$ cat src/rtl/seg_pattern_sequencer.sv
// Step scheduler for the segment fade engine: walks an 8-entry (segment, level)
// table at a selectable rate and issues one light command per step over valid/ready.
//
//   state   | meaning
//   IDLE    | stopped, no command pending
//   ISSUE   | latch table[step_idx] (first cycle), then hold cmd_valid until accepted
//   WAIT    | step-period timer running before the next advance
module seg_pattern_sequencer #(
  parameter int STEP_WIDTH  = 24,
  parameter int NUM_STEPS   = 8,
  parameter int LEVEL_WIDTH = 5
) (
  input  logic                   clk,
  input  logic                   reset,
  input  logic                   run,
  input  logic                   direction,
  input  logic [2:0]             speed,
  input  logic [2:0]             cfg_len,
  input  logic                   cfg_wr,
  input  logic [2:0]             cfg_addr,
  input  logic [7:0]             cfg_data,
  input  logic                   cmd_ready,
  output logic                   cmd_valid,
  output logic [2:0]             cmd_seg,
  output logic [LEVEL_WIDTH-1:0] cmd_level,
  output logic [2:0]             step_idx,
  output logic                   busy
);

  typedef enum logic [1:0] {
    S_IDLE  = 2'd0,
    S_ISSUE = 2'd1,
    S_WAIT  = 2'd2
  } state_t;

  state_t                 state_q, state_d;
  logic [7:0]             table_q [NUM_STEPS];
  logic [7:0]             table_d [NUM_STEPS];
  logic [STEP_WIDTH-1:0]  counter_q, counter_d;
  logic [2:0]             step_idx_q, step_idx_d;
  logic                   cmd_valid_q, cmd_valid_d;
  logic [2:0]             cmd_seg_q, cmd_seg_d;
  logic [LEVEL_WIDTH-1:0] cmd_level_q, cmd_level_d;

  logic [STEP_WIDTH-1:0]  period;
  logic [2:0]             next_idx;

  // Slowest rate sets the top counter bits; the low bits are always all ones.
  assign period = {speed ^ 3'b111, {(STEP_WIDTH-3){1'b1}}};

  always_comb begin
    next_idx = step_idx_q;
    if (direction) begin
      if (step_idx_q >= cfg_len) next_idx = 3'd0;
      else                       next_idx = step_idx_q + 3'd1;
    end else begin
      if (step_idx_q == 3'd0 || step_idx_q > cfg_len) next_idx = cfg_len;
      else                                            next_idx = step_idx_q - 3'd1;
    end
  end

  always_comb begin
    state_d     = state_q;
    counter_d   = counter_q;
    step_idx_d  = step_idx_q;
    cmd_valid_d = cmd_valid_q;
    cmd_seg_d   = cmd_seg_q;
    cmd_level_d = cmd_level_q;
    for (int i = 0; i < NUM_STEPS; i++) table_d[i] = table_q[i];
    if (cfg_wr) table_d[cfg_addr] = cfg_data;

    case (state_q)
      S_IDLE: begin
        cmd_valid_d = 1'b0;
        if (run) begin
          state_d    = S_ISSUE;
          step_idx_d = direction ? 3'd0 : cfg_len;
        end
      end
      S_ISSUE: begin
        if (!cmd_valid_q) begin
          // Payload is a private copy so table rewrites cannot disturb a pending command.
          cmd_seg_d   = table_q[step_idx_q][7:5];
          cmd_level_d = table_q[step_idx_q][LEVEL_WIDTH-1:0];
          cmd_valid_d = 1'b1;
        end else if (cmd_ready) begin
          cmd_valid_d = 1'b0;
          counter_d   = '0;
          state_d     = run ? S_WAIT : S_IDLE;
        end
      end
      S_WAIT: begin
        if (!run) begin
          state_d   = S_IDLE;
          counter_d = '0;
        end else if (counter_q >= period) begin
          step_idx_d = next_idx;
          state_d    = S_ISSUE;
        end else begin
          counter_d = counter_q + {{(STEP_WIDTH-1){1'b0}}, 1'b1};
        end
      end
      default: begin
        state_d     = S_IDLE;
        cmd_valid_d = 1'b0;
      end
    endcase
  end

  always_ff @(posedge clk) begin
    if (reset) begin
      state_q     <= S_IDLE;
      counter_q   <= '0;
      step_idx_q  <= 3'd0;
      cmd_valid_q <= 1'b0;
      cmd_seg_q   <= 3'd0;
      cmd_level_q <= '0;
      for (int i = 0; i < NUM_STEPS; i++) table_q[i] <= 8'd0;
    end else begin
      state_q     <= state_d;
      counter_q   <= counter_d;
      step_idx_q  <= step_idx_d;
      cmd_valid_q <= cmd_valid_d;
      cmd_seg_q   <= cmd_seg_d;
      cmd_level_q <= cmd_level_d;
      for (int i = 0; i < NUM_STEPS; i++) table_q[i] <= table_d[i];
    end
  end

  assign cmd_valid = cmd_valid_q;
  assign cmd_seg   = cmd_seg_q;
  assign cmd_level = cmd_level_q;
  assign step_idx  = step_idx_q;
  assign busy      = (state_q != S_IDLE);

endmodule

$ cat config.mk
export PLATFORM = ihp-sg13g2
export DESIGN_NAME = seg_pattern_sequencer
export DESIGN_NICKNAME = d
export VERILOG_FILES = /design/src/rtl/seg_pattern_sequencer.sv
export SDC_FILE = /design/constraint.sdc
export NUM_CORES = 1
export LEC_CHECK = 0
export ABC_AREA = 1
export BUFFER_PORTS_ARGS = -buffer_cell sg13g2_buf_2
export CORE_UTILIZATION = 45
export CTS_CLUSTER_SIZE = 4
export DETAILED_ROUTE_END_ITERATION = 8
export HOLD_SLACK_MARGIN = 0.15
export PLACE_DENSITY = 0.6
export SETUP_SLACK_MARGIN = 0.02
export SLEW_MARGIN = 25
export SYNTH_ARGS = -nofsm -noshare
export SYNTH_HDL_FRONTEND = slang
export SYNTH_SLANG_ARGS = --single-unit
$ cat constraint.sdc
create_clock -name clk -period 5.5 [get_ports clk]
set_clock_uncertainty 0.05 [all_clocks]
set_input_delay 1.65 -clock clk [delete_from_list [all_inputs] [get_ports clk]]
set_output_delay 1.65 -clock clk [all_outputs]
set_load 0.01 [all_outputs]
## Yosys cells after proc, flatten, opt, wreduce, memory -nomap -nowiden

Memories as Yosys holds them, arrays and structs flattened. A register that Yosys moved wholly into a read port is not among the register bits.
Index checks and enable logic that the tools add are counted.

- Add/sub/neg operators: 3
- Multipliers: 0
- Divide/modulo/power cells: 0
- $lt $le $gt $ge: 5
- Eq/ne operators: 9
- Shifts and indexed selects: 0
- Muxes and demuxes: 38
- Bitwise logic cells: 11
- Reduce and logical (&&, ||, !) cells: 11

Operator list:

| operator | count |
|---|---|
| $mux W24 | 4 |
| $mux W8 | 9 |
| $bwmux W64 | 1 |
| $mux W64 | 1 |
| $pmux W24 S2 | 1 |
| $add A24 B1 Y24 const B | 1 |
| $demux W8 S3 | 1 |
| $ge A24 B24 Y1 | 1 |
| $mux W3 | 7 |
| $mux W2 | 6 |
| $reduce_and A4 Y1 | 3 |
| $ne A2 B2 Y1 const B | 5 |
| $or A1 B1 Y1 | 8 |
| $ne A3 B3 Y1 const B | 2 |
| $pmux W2 S3 | 1 |
| $pmux W3 S2 | 1 |
| $reduce_bool A2 Y1 | 3 |
| $mux W1 | 5 |
| $ge A4 B4 Y1 const B | 1 |
| $lt A4 B1 Y1 const B | 1 |
| $not A3 Y4 | 1 |
| $add A3 B1 Y3 const B | 1 |
| $ge A3 B3 Y1 | 1 |
| $gt A3 B3 Y1 | 1 |
| other kinds (11) | 11 |

- Bits in registers: 30
- Bits in latches: 0
- Bits in writable memories: 64
- Bits in read-only memories: 0
- Input bits: 23
- Output and inout bits: 13
- Logic and storage cells: 82
- Memories kept: 1

Memory list:

| memory | words | bits a word | rd ports | clocked after memory_dff | wr ports | RTL line | RTL |
|---|---|---|---|---|---|---|---|
| table_q | 8 | 8 | 9 | 1 | 8 | 37 | `logic [7:0] table_q [NUM_STEPS];` |

## Depth between registers and ports, before layout

Gate-level depths: netlist (run 1).

- Word-level depth: 8
- Gate-level depth with buffers: 16

## Worst setup path before layout (run 1)

No wires, ideal clock.

- Kind: in2reg
- Start point: in run
- End point: reg counter_q[22]
- Library setup time: 0.126 ns
- Data arrival time: 2.379 ns
- Required time: 5.324 ns
- Slack: 2.945 ns
- Cell stages on the path: 8
- Cells stage by stage: inv_1 nor2_1 inv_1 buf_1 a21oi_1 and2_1 nand3_1 a21oi_1

- Longest elaborated chain between the ends: 2

Ends and longest elaborated chain:

| element | RTL line | RTL |
|---|---|---|
| start, declared | 15 | `input logic run,` |
| $ne A3 B3 Y1 (no line) / $mux W24 (equally long branches) | -- |  |
| $reduce_and A4 Y1 (no line) / $pmux W24 S2 (equally long branches) | -- |  |
| end signal, assigned | 121 | `counter_q <= counter_d;` |
| end, declared | 39 | `logic [STEP_WIDTH-1:0] counter_q, counter_d;` |

Several ways; a longest one is shown, not always the timed one.
A chain may end at the register's enable or synchronous reset.

## Final worst setup path (run 1)

Same ends and word-level chain as after synthesis.

==> impl_results.md, run 1 <==
- Synth warn: 1
- Die H: 186 µm
- Hold slack: 0.238 ns
- Clock-pin slew on the worst setup and hold paths: 0.03 ns
- Metal4 WL: 493 µm
- Worst Max-Slew Pin Slew: 0.362 ns
- Logic pwr share: 7.3%
- Simple-gate share of the synthesized area: 19.6%
- Clk root buf: buf_8
- Crit path launch: run
- Startpoint Class: input port
- Setup violators final: 0
- Post-CTS Setup Bufs: 0
- Wire length per cell: 21.2 µm
- Pins Over Slew Limit: 0
- WL Metal3: 8.48 mm
- Core Area: 22100 µm²
- Pwr dens: 153 nW/µm²
- Mux cell area share after synthesis: 0%
- Clock latency on the worst-skew pair: 0.30 ns
- Residual DRC: 0
- Congestion Overflow GR: 0
- Crit Path Class: in -> reg
- Crit path max fanout: 8
- Sw frac: 17.4%
- Worst EP required: 5.62 ns
- Xor and xnor area share after synthesis: 0%
- Max frequency: 0.382 GHz
- Tap cells: 0
- Die width: 186 µm
- Final Cycle Share: 47.6%
- Antenna diode count: 0
- Area Growth Syn to Fin: 18.1%
- Hold Startpoint: table_q[2][5]
- Worst path arrival time: 2.74 ns
- Post-synthesis average cell area: 13.7 µm²
- Worst ir drop on vdd: 2.30 mV
- DRT iter0 DRCs: 257
- RSZ-0062 raised after global routing: false
- Metal2 WL: 10.3 mm
- Initial core utilization: 46.3%
- Pre-antenna DRT Iters: 4
- Total Nets Final: 927
- Largest net degree at the start of global routing: 17
- Compound-gate portion of the synthesized area: 21.3%
- WL final: 19.3 mm
- First-pass GRT wire length: 31.7 mm
- Clock power share: 35.7%
- Via count: 5130
- Final Critical Period: 2.62 ns
- CTS resizes: 0
- Failing checks: fanout limit
- Sequential area share after synthesis: 48.7%
- Clk sinks: 102
- R2r startpoint: counter_q[0]
- P_int: 1.53 mW
- Largest family of logic cells by synthesized area: compound AO/OA/AOI/OAI gates
- Post-Synthesis Cells: 746
- Slew headroom: 85.5%
- Routability Congestion: 0.501
- Post-Syn Area: 10300 µm²
- Port Buf Inserts: 35
- Seq pwr share: 57.0%
- I/O Pins: 36
- CTS Buf Count: 17
- Leakage power: 674 nW
- Buffer levels on the longest clock path: 2
- Antenna-violating nets left: 0
- Vias in the first global route: 5091
- GRT Total Usage: 7.89%
- Critical path capture point type: flop
- Layout fillers: 1278
- # H-tree levels: 4
- Max-Cap Viols: 0
- Worst hold path type: reg -> reg
- # hold bufs at CTS: 0
- Post-DR vias/cell: 5.63
- Status: finished with violations
- Row cnt: 39
- Die ar.: 34600 µm²
- Antenna violations before repair: 0
- Post-synthesis register bit count: 102
- Fin Setup TNS: 0 ns
- P_sw: 0.321 mW
- Pins over their fanout limit: 1
- Post-DP HPWL: 15.4 mm
- Share of cells above drive strength 1: 7.68%
- Final Hold Fails: 0
- Count of cell types in the netlist: 25
- CTS tree: built
[state kept, by name (all words and copies together), names as in the netlist]
signal and count:
table_q 64, counter_q 24, cmd_level 5, cmd_seg 3, step_idx 3, state_q 2
cmd_valid 1
[per-stage QoR]
step	total power, mW	worst slack, ns	std cells	util, %	area, µm²
global placement	1.20	2.64	885	51.1	11300
global route	1.91	2.79	912	54.7	12100
CTS	1.86	2.89	912	54.7	12100
detailed placement	1.20	2.58	885	51.1	11300
finish	1.85	2.88	912	54.7	12100
floorplan	1.15	2.94	847	-	11000
[synth_stat cells]
| library cell | n | share of area, % |
|---|---|---|
| nor2_2 | 10 | 1.1 |
| nand2_2 | 4 | 0.42 |
| nor4_1 | 1 | 0.11 |
| nand2b_1 | 8 | 0.71 |
| buf_2 | 2 | 0.18 |
| or2_1 | 1 | 0.088 |
| and2_1 | 2 | 0.18 |
| nor2_1 | 55 | 3.9 |
| nor3_1 | 13 | 1.2 |
| a21o_1 | 6 | 0.74 |
| o21ai_1 | 96 | 8.5 |
| dfrbpq_1 | 102 | 49 |
| buf_8 | 1 | 0.23 |
| a21oi_1 | 111 | 9.8 |
| nand4_1 | 7 | 0.74 |
| nor2b_1 | 4 | 0.35 |
| a22oi_1 | 5 | 0.53 |
| buf_1 | 50 | 3.5 |
| tiehi | 1 | 0.071 |
| nand3_1 | 51 | 4.5 |
| nor3_2 | 3 | 0.48 |
| a221oi_1 | 12 | 1.7 |
| inv_8 | 1 | 0.18 |
| inv_1 | 116 | 6.2 |
| nand2_1 | 84 | 5.9 |
[cells in the final DEF (no fill, tap or decap)]
cell type,count
dfrbpq_1,102
a22oi_1,5
a21o_1,6
nand4_1,7
buf_16,16
buf_8,1
or2_1,1
nor3_1,13
a21oi_1,111
nand3_1,51
a221oi_1,12
nor2b_1,4
buf_2,35
buf_1,56
inv_1,126
o21ai_1,96
nor4_1,1
nand2b_1,8
nor3_2,3
nor2_1,55
nand2_1,84
nor2_2,10
nand2_2,4
and2_1,2
inv_8,1
tiehi,102
[critical path: stages]
cell	delay, ns
buf_2	0.07
inv_1	0.05
nor2_1	0.11
buf_1	0.21
inv_1	0.15
buf_1	0.15
a21oi_1	0.09
and2_1	0.10
nand3_1	0.08
a21oi_1	0.09
[final timing paths]
check / to / slack (ns) / cells past startpoint
worst max-delay path: counter_q[22] / 2.88 / 10
worst min-delay path: table_q[2][5] / 0.24 / 2
worst max register to register: counter_q[7] / 3.17 / 16
worst min register to register: table_q[2][5] / 0.24 / 2
[cells by family after synthesis]
group,Yosys count
AND/OR/NAND/NOR,243
AO/OA/AOI/OAI,230
buffers and inverters,170
flip-flops,102
other,1
[power groups by stage]
| stage | Clock [mW] | Sequential (mW) | Combinational [mW] |
|---|---|---|---|
| after floorplan | 0 | 1.06 | 0.0923 |
| after global placement | 0 | 1.06 | 0.132 |
| after detailed placement | 0 | 1.06 | 0.134 |
| after CTS | 0.673 | 1.05 | 0.135 |
| after global routing | 0.701 | 1.06 | 0.155 |
| final | 0.660 | 1.05 | 0.135 |
[layout make-up]
cell class / instances / area, µm² / area share [%]
multi-input cells: 473 / 4200 / 34.7
flip-flops and latches: 102 / 5000 / 41.3
clock buffers: 17 / 749 / 6.19
repair buffers: 91 / 724 / 5.98
clock inverters: 10 / 54.4 / 0.449
tie cells: 102 / 740 / 6.11
inverters: 117 / 650 / 5.36
[layer usage]
layer	global-route usage (%)	part of all wire, %
Metal5	0	0
Metal4	0	2.6
Metal2	20.0	53
Metal3	12.3	44
Note: power is estimated with default switching activity, not from simulation.
==> run 2: changes to the inputs <==
- ABC_AREA: 1 -> 0
- PLACE_DENSITY: 0.6 -> 0.62
- clock period: 5.5 -> 2.2 ns (I/O delays scaled with it)
==> run 2 against run 1 <==
Against the previous run: critical path depth is 1 lower; via count down 8.1%; worst setup slack worse by 2.5 ns; sequential share of layout area rose by 0.58 points; worst hold slack improved by 0.011 ns; core utilization decreased by 0.76 points; register-to-register slack worse by 2.8 ns; critical endpoint is now step_idx[1]; largest cell class unchanged; the run still ends with fanout limit unresolved.
==> impl_results.md, run 2 <==
- Status: finished with violations (unchanged)
- Failing checks: fanout limit (unchanged)
- Layout fillers: 1252 (was 1278)
- Slowest cell on crit path: or4_1 (was buf_1)
- Worst ir drop on vdd: 11.7 mV (was 2.30 mV)
- Pins over their fanout limit: 1 (unchanged)
- Clk root buf: buf_8 (unchanged)
- Sequential area share after synthesis: 48.8% (was 48.7%)
- Dpl ws: 0.212 ns (was 2.58 ns)
- Total Nets Final: 810 (was 927)
- Count of cell types in the netlist: 35 (was 25)
- Post-Synthesis Cells: 643 (was 746)
- Worst Max-Slew Pin Slew: 0.413 ns (was 0.362 ns)
- Vias in the first global route: 4743 (was 5091)
- Congestion Overflow GR: 0 (unchanged)
- Wire length per cell: 23.4 µm (was 21.2 µm)
- WL final: 18.6 mm (was 19.3 mm)
- Die H: 186 µm (about the same)
- Crit Path Class: reg -> reg (was in -> reg)
- Worst path arrival time: 1.96 ns (was 2.74 ns)
- Critical path capture point type: flop (unchanged)
- # H-tree levels: 4 (unchanged)
- Core Area: 22100 µm² (unchanged)
- Row cnt: 39 (unchanged)
- Most frequent cells in the layout: nand2_1, dfrbpq_1, tiehi, a21oi_1 (was inv_1, a21oi_1, dfrbpq_1, tiehi, o21ai_1)
- Most common cell after layout, fill and taps aside: nand2_1 (was inv_1)
- RSZ-0062 raised after global routing: false (unchanged)
- Port Buf Inserts: 35 (unchanged)
- Commonest cells in the netlist: nand2_1, dfrbpq_1, a21oi_1, buf_1, o21ai_1 (was inv_1, a21oi_1, dfrbpq_1, o21ai_1, nand2_1)
- Fin Setup TNS: 0 ns (unchanged)
- CTS tree: built (unchanged)
- Antenna violations before repair: 0 (unchanged)
- DRT iter0 DRCs: 212 (was 257)
- Slew headroom: 83.5% (was 85.5%)
- Residual DRC: 0 (unchanged)
- Util after Layout: 53.9% (was 54.7%)
- GRT Total Usage: 7.64% (was 7.89%)
- Pwr dens: 376 nW/µm² (was 153 nW/µm²)
- Antenna diode count: 0 (unchanged)
- Total Power Consumption: 4.49 mW (was 1.85 mW)
- Clock latency on the worst-skew pair: 0.30 ns (about the same)
- Post-DR vias/cell: 5.93 (was 5.63)
- Antenna-violating nets left: 0 (unchanged)
- Pre-antenna DRT Iters: 5 (was 4)
- Max-Cap Viols: 0 (unchanged)
- Die ar.: 34500 µm² (was 34600 µm²)
- Post-synthesis register bit count: 102 (unchanged)
- Final Critical Period: 1.83 ns
- Post-synthesis average cell area: 15.9 µm² (was 13.7 µm²)
- Ys flop type: dfrbpq_1 (unchanged)
- Tap cells: 0 (unchanged)
- CTS Buf Count: 17 (unchanged)
- Setup violators final: 0 (unchanged)
- Max reg flops: 64 (unchanged)
- Crit path max fanout: 8 (unchanged)
- Final Cycle Share: 83.4%
- I/O Pins: 36 (unchanged)
- Worst hold stages: 2 (unchanged)
- CTS resizes: 0 (unchanged)
- Dominant cell type by area after synthesis: dfrbpq_1 (unchanged)
- Largest stage delay on the critical path: 0.26 ns (was 0.21 ns)
- Post-synth top area share: 48.8% (was 48.7%)
- Via count: 4717 (was 5130)
- Largest net degree at the start of global routing: 17 (unchanged)
- Final Hold Fails: 0 (unchanged)
- Worst-path cell chain: nand3_1, or4_1, o21ai_1, buf_1, nand2_2, buf_1, a21oi_2, mux2_2, nor2_1 (was buf_2, inv_1, nor2_1, buf_1, inv_1, buf_1, a21oi_1, and2_1, nand3_1, a21oi_1)
- Leakage power: 688 nW (was 674 nW)
- Startpoint Class: flop (was input port)
- Most numerous cell in the Yosys netlist: nand2_1 (was inv_1)
- Most flops, register: table_q (unchanged)
- Multi-input logic area: 4710 µm² (was 4200 µm²)
- Buffer levels on the longest clock path: 2 (unchanged)
- Clk sinks: 102 (unchanged)
- Share of cells above drive strength 1: 7.80% (was 7.68%)
- Clock-pin slew on the worst setup and hold paths: 0.03 ns (about the same)
- Max frequency: 0.545 GHz
- Hold slack: 0.249 ns (was 0.238 ns)
- FF+latch area: 5000 µm² (unchanged)
- Reg2reg path depth: 9 (was 16)
- Area Growth Syn to Fin: 16.7% (was 18.1%)
- Cell mode on critical path: buf_1
- Initial core utilization: 46.2% (was 46.3%)
- Routability Congestion: 0.499 (was 0.501)
- Synth warn: 1 (unchanged)
- # hold bufs at CTS: 0 (unchanged)
- Die width: 186 µm (about the same)
- Final WS setup: 0.365 ns (was 2.88 ns)
- Top cells by area, synth: dfrbpq_1, nand2_1, a21oi_1, mux4_1, o21ai_1 (was dfrbpq_1, a21oi_1, o21ai_1, inv_1, nand2_1)
- First-pass GRT wire length: 30.2 mm (was 31.7 mm)
- Worst EP required: 2.33 ns (was 5.62 ns)
- Pins Over Slew Limit: 0 (unchanged)
- Post-CTS Setup Bufs: 0 (unchanged)
- Post-DP HPWL: 14.1 mm (was 15.4 mm)
- Post-Syn Area: 10200 µm² (was 10300 µm²)
- Worst hold path type: reg -> reg (unchanged)
run 2: cell count changes after synthesis, moves of 17 or more:
cell and delta:
nor2_1 -23, inv_1 -106, o21ai_1 -56, and2_1 +17, nand2_1 +68, a21oi_1 -25
nand3_1 -19
run 2: metrics by stage:
stage	std cells	instance area [µm²]
2_1_floorplan	744	11000
3_3_place_gp	768	11100
3_5_place_dp	768	11100
4_1_cts	795	11900
5_1_grt	795	11900
6_report	795	11900
run 2: power by group:
group | total (mW) | internal, mW | switching (mW)
Combinational | 0.242 | 0.0998 | 0.142
Sequential | 2.58 | 2.56 | 0.0187
Clock | 1.66 | 1.10 | 0.560
run 2: worst paths after layout:
path,endpoint,startpoint,slack (ns)
worst max-delay path,step_idx[1],counter_q[0],0.37
worst min register to register,table_q[1][2],table_q[1][2],0.25
worst min-delay path,table_q[1][2],table_q[1][2],0.25
worst max register to register,step_idx[1],counter_q[0],0.37
run 2: worst max-delay path: cells and delay by family (launching register included):
family / cells / cell delay [ns]
AOI/OAI and AO/OA: 2 / 0.27
buffers and inverters: 2 / 0.27
DFF: 1 / 0.23
muxes: 1 / 0.20
and+or+nand+nor: 4 / 0.69
run 2: logic make-up after synthesis:
kind of cell    Yosys count  synth area share [%]
simple gates            299                  24.0
compound gates          150                  14.2
flops                   102                  48.8
buf+inv                  64                  5.00
mux                      25                  7.57
xor+xnor                  2                 0.284
other cells               1                0.0709
run 2: layout make-up:
class	count	share of cell area, %
repair buffers	77	5.24
clock inverters	10	0.456
clock buffers	17	6.27
multi-input cells	476	39.5
inverters	11	0.517
tie cells	102	6.20
flip-flops and latches	102	41.8
run 2: routing by layer:
layer	vias up	track usage, %	wire length (µm)
Metal1	2488	-	-
Metal2	2121	19.9	10300
Metal3	108	11.4	7670
Metal4	0	0.156	674
Metal5	-	0	0
